[config.mk]
export PLATFORM = asap7
export DESIGN_NAME = quad_encoder_tx
export DESIGN_NICKNAME = d
export VERILOG_FILES = /design/src/rtl/quad_pkg.sv /design/src/rtl/quad_encoder_tx_step_timer.sv /design/src/rtl/quad_encoder_tx.sv
export SDC_FILE = /design/constraint.sdc
export NUM_CORES = 1
export LEC_CHECK = 0
export BUFFER_PORTS_ARGS = -buffer_cell BUFx4_ASAP7_75t_R
export CAP_MARGIN = 15
export CORE_ASPECT_RATIO = 1.2
export CORE_MARGIN = 1
export CORE_UTILIZATION = 35
export CORNER = TC
export CTS_CLUSTER_SIZE = 24
export DETAILED_ROUTE_END_ITERATION = 16
export HOLD_SLACK_MARGIN = 12.0
export PLACE_DENSITY = 0.6
export SLEW_MARGIN = 25
export SYNTH_ARGS = -nofsm -noshare
export SYNTH_HDL_FRONTEND = slang
export SYNTH_SLANG_ARGS = --single-unit
[constraint.sdc]
# times in ps, capacitances in fF
create_clock -name clk -period 395 [get_ports clk]
set_clock_uncertainty 15 [all_clocks]
set_input_delay 59.25 -clock clk [delete_from_list [all_inputs] [get_ports clk]]
set_output_delay 59.25 -clock clk [all_outputs]
set_load 0.5 [all_outputs]
[src/rtl/quad_pkg.sv]
// quad_pkg: quadrature phase type, Gray-sequence helpers and direction encoding
package quad_pkg;
    typedef logic [1:0] phase_t;
    typedef enum logic {IDLE, RUN} state_t;
    localparam phase_t PH_00 = 2'b00;
    localparam phase_t PH_10 = 2'b10;
    localparam phase_t PH_11 = 2'b11;
    localparam phase_t PH_01 = 2'b01;
    localparam logic DIR_FWD = 1'b1;
    localparam logic DIR_REV = 1'b0;
    function automatic phase_t next_fwd(input phase_t p);
        return {~p[0], p[1]};
    endfunction
    function automatic phase_t next_rev(input phase_t p);
        return {p[0], ~p[1]};
    endfunction
endpackage

[src/rtl/quad_encoder_tx_step_timer.sv]
// step_timer: reloadable down-counter that flags when the inter-edge interval has elapsed
module step_timer #(
    parameter int STEP_CYCLES = 2500,
    localparam int TW = (STEP_CYCLES > 1) ? $clog2(STEP_CYCLES) : 1
) (
    input  logic clk,
    input  logic rst_n,
    input  logic load,
    input  logic en,
    output logic zero
);
    localparam logic [TW-1:0] RELOAD = TW'(STEP_CYCLES - 1);
    logic [TW-1:0] count_q, count_d;
    always_comb count_d = load ? RELOAD : (en && count_q != '0) ? count_q - TW'(1) : count_q;
    always_ff @(posedge clk) begin
        if (!rst_n) count_q <= '0;
        else        count_q <= count_d;
    end
    assign zero = (count_q == '0);
endmodule

[src/rtl/quad_encoder_tx.sv]
// quad_encoder_tx: emits a Gray-coded A/B step sequence on command and tracks absolute position
module quad_encoder_tx
    import quad_pkg::*;
#(
    parameter int STEP_CYCLES = 2500,
    parameter int CNT_W       = 8,
    parameter int POS_W       = 10
) (
    input  logic             clk,
    input  logic             rst_n,
    input  logic             cmd_valid,
    output logic             cmd_ready,
    input  logic             cmd_dir,
    input  logic [CNT_W-1:0] cmd_steps,
    input  logic             cmd_abort,
    output logic             a,
    output logic             b,
    output logic             busy,
    output logic [POS_W-1:0] pos
);
    state_t             state_q, state_d;
    phase_t             phase_q, phase_d;
    logic               dir_q, dir_d;
    logic [CNT_W-1:0]   rem_q, rem_d;
    logic [POS_W-1:0]   pos_q, pos_d;
    logic               accept, fire, last, t_zero, t_load, t_en;

    step_timer #(.STEP_CYCLES(STEP_CYCLES)) u_timer (
        .clk  (clk),
        .rst_n(rst_n),
        .load (t_load),
        .en   (t_en),
        .zero (t_zero)
    );

    // Abort outranks a due edge, so fire is suppressed whenever cmd_abort is high in RUN.
    always_comb begin
        accept  = (state_q == IDLE) && cmd_valid && (cmd_steps != '0);
        fire    = (state_q == RUN) && t_zero && !cmd_abort;
        last    = (rem_q == CNT_W'(1));
        t_load  = accept || (fire && !last);
        t_en    = (state_q == RUN);
        state_d = accept ? RUN
                : ((state_q == RUN) && (cmd_abort || (fire && last))) ? IDLE
                : state_q;
        dir_d   = accept ? cmd_dir : dir_q;
        rem_d   = accept ? cmd_steps : fire ? rem_q - CNT_W'(1) : rem_q;
        phase_d = !fire ? phase_q : (dir_q == DIR_FWD) ? next_fwd(phase_q) : next_rev(phase_q);
        pos_d   = !fire ? pos_q : (dir_q == DIR_FWD) ? pos_q + POS_W'(1) : pos_q - POS_W'(1);
    end

    always_ff @(posedge clk) begin
        if (!rst_n) begin
            state_q <= IDLE;
            phase_q <= PH_00;
            dir_q   <= DIR_FWD;
            rem_q   <= '0;
            pos_q   <= '0;
        end else begin
            state_q <= state_d;
            phase_q <= phase_d;
            dir_q   <= dir_d;
            rem_q   <= rem_d;
            pos_q   <= pos_d;
        end
    end

    assign a         = phase_q[1];
    assign b         = phase_q[0];
    assign cmd_ready = (state_q == IDLE);
    assign busy      = !cmd_ready;
    assign pos       = pos_q;
endmodule

Word level (Yosys, flattened, before mapping)
Cells that the tools add are included.

Bits of input ports: 13. Register bits after elaboration: 34. Word-level logic and storage cells: 43.

Muxes and demuxes: 8. Bitwise operators: 4. Equal/unequal tests: 1. Reductions and logical operators: 19. $add $sub $neg: 4.

Operators with widths (number): 12-bit 2-to-1 mux (2); 8-bit 2-to-1 mux (2); 12-bit logical NOT (1); 12-bit nonzero test (1); 12-bit by 1-bit subtractor with 12-bit output, second input constant (1); 10-bit by 1-bit adder with 10-bit output, second input constant (1); 10-bit 2-to-1 mux (1); 10-bit by 1-bit subtractor with 10-bit output, second input constant (1); 8-bit by 1-bit == test with 1-bit output, second input constant (1); 1-bit logical AND (8); 8-bit nonzero test (1); 8-bit by 1-bit subtractor with 8-bit output, second input constant (1); 2-bit nonzero test (3); 1-bit NOT (4); 1-bit logical NOT (2); 1-bit logical OR (2); 1-bit 2-to-1 mux (2); 2-bit 2-to-1 mux (1); 2-bit OR reduction (1).

Depth between registers and ports, before layout
Gate-level depths: netlist (run 1).

Depth in word-level cells: 8. Depth in mapped cells: 9. Mapped depth without buffers: 8.

Cells and area by module
A second synthesis (run 1) with hierarchy kept.

Cells, all modules: 234. Area total of the unflattened synthesis: 30.239 um^2.

Modules (own cells, without submodules): quad_encoder_tx (area each 20.252 um^2, instances 1, cells each 162); step_timer (area each 9.987 um^2, instances 1, cells each 72).

Least setup slack after synthesis (run 1)
No wires, ideal clock.

Path type: register to register. From: register dir_q. To: register pos_q[8] (netlist: pos[8]). Setup time: 21.5 ps. Period minus slack after synthesis: 310.7 ps. Stages on the path, launching flop included: 10. Required time: 358.5 ps. Arrival time: 274.2 ps. Slack: 84.3 ps. Path buffers: 1. Path through: DFFHQNx1 -> BUFx2 -> INVx1 -> FAx1 -> INVx1 -> AO21x1 -> OA211x2 -> AO21x1 -> AO21x1 -> AOI21x1.

Cells in the longest elaborated chain, start to end: 1.

RTL lines: start, declared (RTL line quad_encoder_tx.sv:23) `logic dir_q, dir_d;`; start signal, assigned (RTL line quad_encoder_tx.sv:62) `dir_q <= dir_d;`; 10-bit 2-to-1 mux (RTL line quad_encoder_tx.sv:49) `pos_d = !fire ? pos_q : (dir_q == DIR_FWD) ? pos_q + POS_W'(1) : pos_q - POS_W'(1);`; end signal, assigned (RTL line quad_encoder_tx.sv:64) `pos_q <= pos_d;`; end, declared (RTL line quad_encoder_tx.sv:25) `logic [POS_W-1:0] pos_q, pos_d;`.

Every way passes these cells. A chain may end at the register's enable or synchronous reset.

Worst setup path in the final report (run 1)
From: register u_timer.count_q[3]. To: register rem_q[2].

Cells in the longest elaborated chain, start to end: 4.

RTL lines: start, declared (RTL line quad_encoder_tx_step_timer.sv:13) `logic [TW-1:0] count_q, count_d;`; start signal, assigned (RTL line quad_encoder_tx_step_timer.sv:17) `else count_q <= count_d;`; 12-bit logical NOT (RTL line quad_encoder_tx_step_timer.sv:19) `assign zero = (count_q == '0);`; 1-bit logical AND (2 in a row) (RTL line quad_encoder_tx.sv:39) `fire = (state_q == RUN) && t_zero && !cmd_abort;`; 2-bit nonzero test (no line); end signal, assigned (RTL line quad_encoder_tx.sv:63) `rem_q <= rem_d;`; end, declared (RTL line quad_encoder_tx.sv:24) `logic [CNT_W-1:0] rem_q, rem_d;`.

Every way passes these cells.

==> metrics.md, run 1 <==
| Metric | Value |
|---|---|
| Status | completed |
| Clk root buf | BUFx2 |
| Net Count, Synth | 243 |
| Std-Cell Rows | 37 |
| Clock slew at reported path FFs | 34 ps |
| RSZ-0062 raised after global routing | false |
| Synth area leader | DFFHQNx1 |
| Initial cell density of the core | 35.41% |
| Worst min path class | in2reg |
| DR iter-0 viols | 26 |
| GRT Total Usage | 5.229% |
| Antenna-violating nets left | 0 |
| Die footprint | 125.5 um^2 |
| Clk sinks | 34 |
| Total grt overflow | 0 |
| Layout area overhead | 17.18% |
| Worst slew pin tran | 103.3 ps |
| Sequential fraction of the synthesis area | 33.48% |
| CP required | 420 ps |
| CTS buffer count | 5 |
| Largest buffer count on any clock path | 2 |
| Syn_area_per_cell | 0.1293 um^2 |
| Final nets | 269 |
| Post-synth top area share | 33.48% |
| Pleak | 33.10 nW |
| DR DRC count | 0 |
| IO buf count | 26 |
| Largest family of logic cells by synthesized area | simple AND/OR/NAND/NOR gates |
| Startpoint Class | flip-flop |
| Distinct cells, synth | 31 |
| Mapped cell area | 29.61 um^2 |
| Fraction of layout cells with a size suffix above 1 | 44.53% |
| Setup TNS | 0 ps |
| Post-CTS Setup Inserts | 0 |
| Post-DP HPWL | 382.5 um |
| H-tree Lvls | 2 |
| Most common cell in the synthesized netlist | DFFHQNx1 |
| Predominant post-synthesis flop cell | DFFHQNx1 |
| TritonRoute pass-1 iters | 4 |
| Final period util | 86.57% |
| FF+latch count, synth | 34 |
| Hold Vio Cnt, Final | 0 |
| Final setup vio count | 0 |
| Slew Limit Fails | 0 |
| WS Path Type | reg2reg |
| Core outline area | 83.62 um^2 |
| Die W | 10.40 um |
| Adder-cell share of the synthesized area | 0.6893% |
| Post-CTS Resized | 0 |
| Pwr/cell area | 6640 mW/mm^2 |
| Async set or reset register ratio after synthesis | 0% |
| Antenna fix cells | 0 |
| Routed WL per cell | 1.594 um |
| Final worst path period need | 341.9 ps |
| Slew headroom | 67.72% |
| Xor and xnor area share after synthesis | 12.51% |
| Simple-gate portion of the synthesized area | 28.51% |
| Pin count of the biggest net entering global routing | 30 |
| Vias per cell | 6.027 |
| VDD IR max | 1.723 mV |
| Number of max-cap violations | 0 |
| Later-pin clock latency in the skew report | 53 ps |
| Post-synthesis compound-gate area fraction | 17.92% |
| Total number of yosys warnings | 1 |
| Dominant cells by area after synthesis | DFFHQNx1 (33%), XNOR2x2 (9.7%), OA21x2 (6.2%) |
| Crit Path Max Fanout | 13 |
| Via Count | 1989 |
| Max Freq | 2.924 GHz |
| Post-synth top cells | DFFHQNx1 (34), INVx1 (25), AND2x2 (19) |
| CTS tree | built |
| First-pass GRT wire length | 852 um |
| RD Place Congestion | 0.4981 |
| Hold WS | 19.65 ps |
| Final wirelength | 526 um |
| Synth Instances | 229 |
| # IOs | 27 |
| Critical Path AT | 367 ps |
| Hold buffer count at CTS | 0 |
| Crit end category | flip-flop |
| Die Ht | 12.08 um |
| Vias in the first global route | 1873 |
## sequential cells by signal, indices dropped and copies added (netlist names)
register	flops
rem_q	8
u_timer.count_q	12
dir_q	1
pos	10
phase_q	2
state_q	1
## layer usage
layer  GRT usage, %  vias up  routed length [um]
M1                -      844                   -
M2            11.13     1050                 214
M3            10.56       79                 261
M4            1.721       16                  33
M5            2.093        0                  17
M6                0        0                   0
M7                0        -                   0
## worst max-delay path, stage by stage (launching register included)
cell	delay, ps
DFFHQNx1	77
AND3x4	36
AND3x4	34
AND4x1	73
AND3x1	40
XNOR2x1	23
AO32x2	29
## layout by cell type (no fill, tap or decap), drive strengths merged, types with 8 or more instances in the layout
cell type  Yosys  layout
NAND2          8       8
AND2          19      19
BUF           11      38
XNOR2         19      19
AND3          18      18
AND4          10      10
OA21          18      18
OR4            8       8
AO21          10      10
DFFHQN        34      34
INV           27      27
## per-stage QoR
| stage | total power, W | setup slack [ps] | instances | utilization, % | cell area, um^2 |
|---|---|---|---|---|---|
| finish | 0.0002304 | 53.06 | 330 | 41.50 | 34.70 |
| global route | 0.0002376 | 43.81 | 330 | 41.50 | 34.70 |
| CTS | 0.0002316 | 53.92 | 330 | 41.50 | 34.70 |
| detailed placement | 0.0001679 | 55.78 | 322 | 40.59 | 33.94 |
| global placement | 0.0001679 | 58.42 | 322 | 40.59 | 33.94 |
| floorplan | 0.0001592 | 84.32 | 229 | - | 29.61 |
## power breakdown
part           switching, W  internal, W  total (W)  leakage [nW]
Combinational     0.0000211    0.0000277  0.0000488          24.7
Clock             0.0000365    0.0000305  0.0000670         0.853
Sequential       0.00000646     0.000108   0.000115          7.56
Total             0.0000641     0.000166   0.000230          33.1
## cell families (layout without fill, tap and decap cells)
kind of cell	count (synthesis)	in the layout
buffers and inverters	38	65
xor gates and xnor gates	23	23
DFF	34	34
adders and majority gates	1	1
and+or+nand+nor	84	84
AOI/OAI and AO/OA	49	49
## final timing paths
path / from / end / slack (ps) / cells after the start
max: u_timer.count_q[3]$_SDFFE_PP0P_ / rem_q[2]$_SDFFE_PN0P_ / 53 / 6
min: cmd_steps[1] / rem_q[1]$_SDFFE_PN0P_ / 20 / 2
max reg2reg: u_timer.count_q[3]$_SDFFE_PP0P_ / rem_q[2]$_SDFFE_PN0P_ / 53 / 6
min reg2reg: u_timer.count_q[2]$_SDFFE_PP0P_ / u_timer.count_q[2]$_SDFFE_PP0P_ / 59 / 2
## final cells by class
class | instances | area [um^2]
clock buffers | 8 | 0.7582
flip-flops and latches | 34 | 9.914
inverters | 27 | 1.210
multi-input cells | 157 | 17.66
well taps | 74 | 2.158
repair buffers | 30 | 3.003
fillers | 431 | 48.92
Note: power is estimated with default switching activity, not from simulation.
==> inputs of run 2 (changes only) <==
==> constraint.sdc (replaced) <==
# times in ps, capacitances in fF
create_clock -name clk -period 420 [get_ports clk]
set_clock_uncertainty 15 [all_clocks]
set_input_delay 63 -clock clk [delete_from_list [all_inputs] [get_ports clk]]
set_output_delay 63 -clock clk [all_outputs]
set_load 0.5 [all_outputs]
==> run 2 against run 1 <==
  * Combinational power fell by 7.8%
  * Sequential share of layout area rose by 0.14 points
  * Largest cell class unchanged
  * Sequential cell count did not move
  * Global-route usage rose by 0.051 points
  * Critical path type unchanged
  * Sequential power fell by 6%
  * Core utilization fell by 0.21 points
  * Critical path depth rose by 1
  * Final area fell by 0.50%
  * Register-to-register slack improved by 29 ps
  * Non-clock buffer count fell by 2
==> metrics.md, run 2 (synthesis gave the netlist of run 1 again) <==
| Metric | Value |
|---|---|
| Status | completed |
| Pwr/cell area | 6238 mW/mm^2 |
| Startpoint Class | flip-flop |
| Fraction of layout cells with a size suffix above 1 | 44.09% |
| Post-CTS Setup Inserts | 0 |
| Logic pwr share | 20.9% |
| Number of max-cap violations | 0 |
| DR iter-0 viols | 28 |
| Flop2flop setup slack | 82 ps |
| Crit end category | flip-flop |
| Largest buffer count on any clock path | 2 |
| Total chip power | 0.0002154 W |
| Reg2reg start | u_timer.count_q[3]$_SDFFE_PP0P_ |
| # IOs | 27 |
| Pleak | 32.76 nW |
| Post-DP HPWL | 377.4 um |
| Hold buffer count at CTS | 0 |
| Layout area overhead | 16.59% |
| Initial cell density of the core | 35.41% |
| Worst slew pin tran | 95.90 ps |
| TritonRoute pass-1 iters | 3 |
| Critical Path AT | 374 ps |
| CP required | 455 ps |
| Clk pwr share | 28.8% |
| Largest reg by FF count | u_timer.count_q |
| Worst hold stages | 2 |
| Final wirelength | 518 um |
| Later-pin clock latency in the skew report | 53 ps |
| Most common cell after layout, fill and taps aside | DFFHQNx1 |
| Die W | 10.40 um |
| Vias per cell | 6.088 |
| Slowest cell on the critical path | DFFHQNx1 |
| NetSw | 0.00005921 W |
| Hold WS | 23.69 ps |
| H-tree Lvls | 2 |
| CTS buffer count | 5 |
| RSZ-0062 raised after global routing | false |
| Clk sinks | 34 |
| Clk root buf | BUFx2 |
| Die footprint | 125.5 um^2 |
| DR DRC count | 0 |
| Largest register FFs | 12 |
| Final period util | 80.57% |
| Die Ht | 12.08 um |
| Placed Instances | 320 |
| R2r worst-path depth | 7 |
| CP cell instances | AND3x4 -> AND3x4 -> AND4x1 -> BUFx3 -> OA21x2 -> XNOR2x2 -> AND2x2 |
| Fin area | 34.53 um^2 |
| Slew headroom | 70.03% |
| Max Freq | 2.955 GHz |
| Final nets | 267 |
| IO buf count | 26 |
| Via Count | 1997 |
| Most frequent CP cell | AND3x4 |
| Core outline area | 83.62 um^2 |
| CTS tree | built |
| Vias in the first global route | 1945 |
| Placed inst area | 33.77 um^2 |
| RR Endpoint | pos[4]$_SDFFE_PN0P_ |
| Clock slew at reported path FFs | 33 ps |
| Worst hold path startpoint | cmd_steps[1] |
| GRT Total Usage | 5.280% |
| Antenna-violating nets left | 0 |
| Hold Vio Cnt, Final | 0 |
| Final non-filler cell total | 328 |
| Worst min path class | in2reg |
| Commonest cells after routing, fill and taps aside | DFFHQNx1 (34), BUFx4 (26), INVx1 (25), AND2x2 (19) |
| Slew Limit Fails | 0 |
| Final worst path period need | 338.4 ps |
| Post-CTS Resized | 0 |
| Switching share of power | 27.49% |
| Final setup vio count | 0 |
| Antenna fix cells | 0 |
| Crit Path Max Fanout | 14 |
| Total grt overflow | 0 |
| RD Place Congestion | 0.4922 |
| Routed WL per cell | 1.579 um |
| First-pass GRT wire length | 877 um |
| VDD IR max | 1.305 mV |
| Flop pwr share | 50.3% |
| Hold EP | rem_q[1]$_SDFFE_PN0P_ |
| Std-Cell Rows | 37 |
| Crit-path max cell delay | 76 ps |
| WS Path Type | reg2reg |
| Int Power | 0.0001561 W |
| Pin count of the biggest net entering global routing | 30 |
| Setup TNS | 0 ps |
==> run 2: cell count changes in the layout (fill, tap and decap cells not counted) <==
| cell | change |
|---|---|
| BUFx3 | -2 |
==> run 2: worst max path at each step <==
| stage | to | startpoint | cells past startpoint | slack, ps |
|---|---|---|---|---|
| 4_1_cts | pos[4]$_SDFFE_PN0P_ | u_timer.count_q[3]$_SDFFE_PP0P_ | 7 | 81 |
| 3_3_place_gp | pos[9]$_SDFFE_PN0P_ | u_timer.count_q[3]$_SDFFE_PP0P_ | 7 | 89 |
| 3_5_place_dp | pos[7]$_SDFFE_PN0P_ | u_timer.count_q[3]$_SDFFE_PP0P_ | 7 | 86 |
| 2_1_floorplan | pos[8]$_SDFFE_PN0P_ | dir_q$_SDFFE_PN1P_ | 9 | 109 |
| 5_1_grt | pos[4]$_SDFFE_PN0P_ | u_timer.count_q[3]$_SDFFE_PP0P_ | 7 | 73 |
| 6_report | pos[4]$_SDFFE_PN0P_ | u_timer.count_q[3]$_SDFFE_PP0P_ | 7 | 82 |
==> run 2: routing by layer <==
layer	global-route usage (%)	routed length, um	share of wire (%)	up-vias
M6	0	0	0	0
M1	-	-	-	840
M5	1.897	15	2.9	0
M3	10.92	258	50	89
M4	1.753	40	7.7	17
M2	11.11	204	39	1051
M7	0	0	0	-
==> run 2: power by group through the flow <==
stage | logic, W | registers, W | clock network (W)
6_report | 0.0000450 | 0.000108 | 0.0000621
5_1_grt | 0.0000472 | 0.000109 | 0.0000661
4_1_cts | 0.0000452 | 0.000108 | 0.0000633
3_5_place_dp | 0.0000449 | 0.000113 | 0
3_3_place_gp | 0.0000450 | 0.000112 | 0
2_1_floorplan | 0.0000382 | 0.000111 | 0
==> run 2: final cells by class <==
class,instances,area [um^2]
clock buffers,8,0.7582
well taps,74,2.158
inverters,27,1.210
fillers,464,49.09
flip-flops and latches,34,9.914
repair buffers,28,2.829
multi-input cells,157,17.66
==> run 2: critical path: cells and delay by family (launching register included) <==
kind | cells | cell delay (ps)
compound gates | 1 | 29
simple gates | 4 | 139
buf+inv | 1 | 42
xor+xnor | 1 | 34
flops | 1 | 76
==> run 2: metrics by stage <==
stage | worst slack (ps) | utilization (%)
floorplan | 109.3 | -
global placement | 89.30 | 40.38
detailed placement | 85.74 | 40.38
CTS | 80.77 | 41.29
global route | 72.81 | 41.29
finish | 81.59 | 41.29
==> inputs of run 3 (changes only) <==
==> constraint.sdc (replaced) <==
# times in ps, capacitances in fF
create_clock -name clk -period 320 [get_ports clk]
set_clock_uncertainty 15 [all_clocks]
set_input_delay 48 -clock clk [delete_from_list [all_inputs] [get_ports clk]]
set_output_delay 48 -clock clk [all_outputs]
set_load 0.5 [all_outputs]
==> run 3 against run 2 <==
  * Global-route usage about the same
  * Clock power rose by 79%
  * Largest power group unchanged
  * Non-clock buffer count is 16 higher
  * First-iteration DRC count grew 86%
  * Critical path depth did not move
  * Combinational power grew 49%
  * Routed wire length is 2.3% higher
  * Via count is 5.7% higher
  * Worst hold slack got worse by 2.8 ps
  * Clock-buffer cell count stayed put
  * Largest cell class unchanged
==> metrics.md, run 3 (synthesis gave the netlist of run 1 again) <==
| Metric | Value |
|---|---|
| Status | completed |
| WL M2 | 218 um |
| VDD IR max | 2.198 mV |
| H-tree Lvls | 2 |
| Final non-filler cell total | 344 |
| Final nets | 283 |
| NetSw | 0.00008099 W |
| Final setup vio count | 0 |
| Clock slew at reported path FFs | 36 ps |
| Worst min path class | in2reg |
| DR iter-0 viols | 52 |
| Commonest cells after routing, fill and taps aside | DFFHQNx1 (34), BUFx4 (26), INVx1 (25), AND2x2 (19) |
| Clk root buf | BUFx2 |
| Setup TNS | 0 ps |
| Critical Path AT | 348 ps |
| Final wirelength | 530 um |
| Reg2reg start | u_timer.count_q[4]$_SDFFE_PP0P_ |
| Placed Instances | 332 |
| IO buf count | 26 |
| Largest register FFs | 12 |
| Logic pwr share | 21.1% |
| Fraction of layout cells with a size suffix above 1 | 47.78% |
| Switching share of power | 25.46% |
| Pleak | 35.88 nW |
| Layout area overhead | 22.60% |
| GRT Total Usage | 5.323% |
| Total grt overflow | 0 |
| Startpoint Class | flip-flop |
| Die Ht | 12.08 um |
| Largest reg by FF count | u_timer.count_q |
| Later-pin clock latency in the skew report | 54 ps |
| DR WL M3 | 261 um |
| RD Place Congestion | 0.5009 |
| Number of max-cap violations | 0 |
| Vias in the first global route | 1983 |
| First-pass GRT wire length | 881 um |
| CP required | 359 ps |
| Flop pwr share | 43.9% |
| Most common cell after layout, fill and taps aside | DFFHQNx1 |
| Pwr/cell area | 8762 mW/mm^2 |
| Core outline area | 83.62 um^2 |
| R2r worst-path depth | 7 |
| CTS buffer count | 5 |
| Std-Cell Rows | 37 |
| Most frequent CP cell | AND3x4 |
| # IOs | 27 |
| Post-CTS Setup Inserts | 0 |
| Via Count | 2111 |
| Total chip power | 0.0003181 W |
| Antenna fix cells | 0 |
| Largest buffer count on any clock path | 2 |
| Worst hold stages | 3 |
| Hold EP | rem_q[5]$_SDFFE_PN0P_ |
| Pin count of the biggest net entering global routing | 30 |
| RR Endpoint | pos[9]$_SDFFE_PN0P_ |
| Slowest cell on the critical path | DFFHQNx1 |
| Post-DP HPWL | 390.9 um |
| Clk sinks | 34 |
| Worst hold path startpoint | cmd_steps[5] |
| Int Power | 0.0002371 W |
| Crit end category | flip-flop |
| Max Freq | 3.233 GHz |
| Worst slew pin tran | 72.86 ps |
| Slew Limit Fails | 0 |
| Final worst path period need | 309.3 ps |
| RSZ-0062 raised after global routing | false |
| Die footprint | 125.5 um^2 |
| Hold Vio Cnt, Final | 0 |
| Hold WS | 20.89 ps |
| CP cell instances | AND3x4 -> AND3x4 -> AND4x2 -> BUFx6f -> OA21x2 -> XNOR2x2 -> AND2x2 |
| M4 wire length | 36 um |
| Routed WL per cell | 1.541 um |
| Initial cell density of the core | 35.41% |
| DR DRC count | 0 |
| CTS tree | built |
| Vias per cell | 6.137 |
| Crit Path Max Fanout | 15 |
| WS Path Type | reg2reg |
| Crit-path max cell delay | 69 ps |
| Final period util | 96.66% |
| Flop2flop setup slack | 11 ps |
| Clk pwr share | 34.9% |
| TritonRoute pass-1 iters | 3 |
| Slew headroom | 77.23% |
| Die W | 10.40 um |
| Antenna-violating nets left | 0 |
[run 3: cell count changes in the layout (fill, tap and decap cells not counted)]
cell	before	now
AND4x2	0	1
AND4x1	10	9
BUFx3	2	13
BUFx2	6	9
BUFx24	0	1
BUFx6f	0	1
[run 3: worst max path at each step]
stage	to	startpoint	cells past startpoint	slack, ps
after global placement	pos[6]$_SDFFE_PN0P_	u_timer.count_q[4]$_SDFFE_PP0P_	7	12
after global routing	pos[8]$_SDFFE_PN0P_	dir_q$_SDFFE_PN1P_	8	1
after CTS	pos[6]$_SDFFE_PN0P_	u_timer.count_q[4]$_SDFFE_PP0P_	7	5
final	pos[9]$_SDFFE_PN0P_	u_timer.count_q[4]$_SDFFE_PP0P_	7	11
after detailed placement	pos[6]$_SDFFE_PN0P_	u_timer.count_q[4]$_SDFFE_PP0P_	7	10
after floorplan	pos[8]$_SDFFE_PN0P_	dir_q$_SDFFE_PN1P_	9	9
[run 3: metal layers]
metal	global-route usage [%]	vias to the layer above	part of all wire (%)
M1	-	873	-
M2	11.62	1137	41
M3	10.73	87	49
M4	1.498	14	6.8
M5	2.093	0	2.6
M6	0	0	0
M7	0	-	0
[run 3: what timing repair did]
action                                 in CTS  in global routing
endpoints found under the hold margin       4                  0
gates resized for setup                     0                  1
setup endpoints to repair                   0                  5
hold buffers                                4                  0
[run 3: worst max-delay path: cells and delay by family, from the launching register on]
kind | cells | cell delay, ps
buffers and inverters | 1 | 29
flip-flops | 1 | 69
XOR/XNOR | 1 | 34
AO/OA/AOI/OAI | 1 | 26
AND/OR/NAND/NOR | 4 | 133
[run 3: cell type report]
cell class | instances | area [um^2]
Clock buffer | 8 | 1.123
Fill cell | 424 | 47.31
Inverter | 27 | 1.210
Multi-Input combinational cell | 157 | 17.67
Sequential cell | 34 | 9.914
Tap cell | 74 | 2.158
Timing Repair Buffer | 44 | 4.228
[run 3: power by group through the flow]
| stage | sequential (W) | clock (W) | combinational [W] |
|---|---|---|---|
| after floorplan | 0.000146 | 0 | 0.0000502 |
| after global placement | 0.000145 | 0 | 0.0000665 |
| after detailed placement | 0.000145 | 0 | 0.0000663 |
| after CTS | 0.000140 | 0.000113 | 0.0000674 |
| after global routing | 0.000140 | 0.000116 | 0.0000705 |
| final | 0.000140 | 0.000111 | 0.0000672 |
[run 3: through the flow]
| step | util, % | instance area (um^2) | worst slack, ps |
|---|---|---|---|
| floorplan | - | 29.61 | 9.319 |
| global placement | 41.71 | 34.88 | 11.65 |
| detailed placement | 41.71 | 34.88 | 9.522 |
| CTS | 43.40 | 36.29 | 5.394 |
| global route | 43.42 | 36.30 | 1.021 |
| finish | 43.42 | 36.30 | 10.68 |
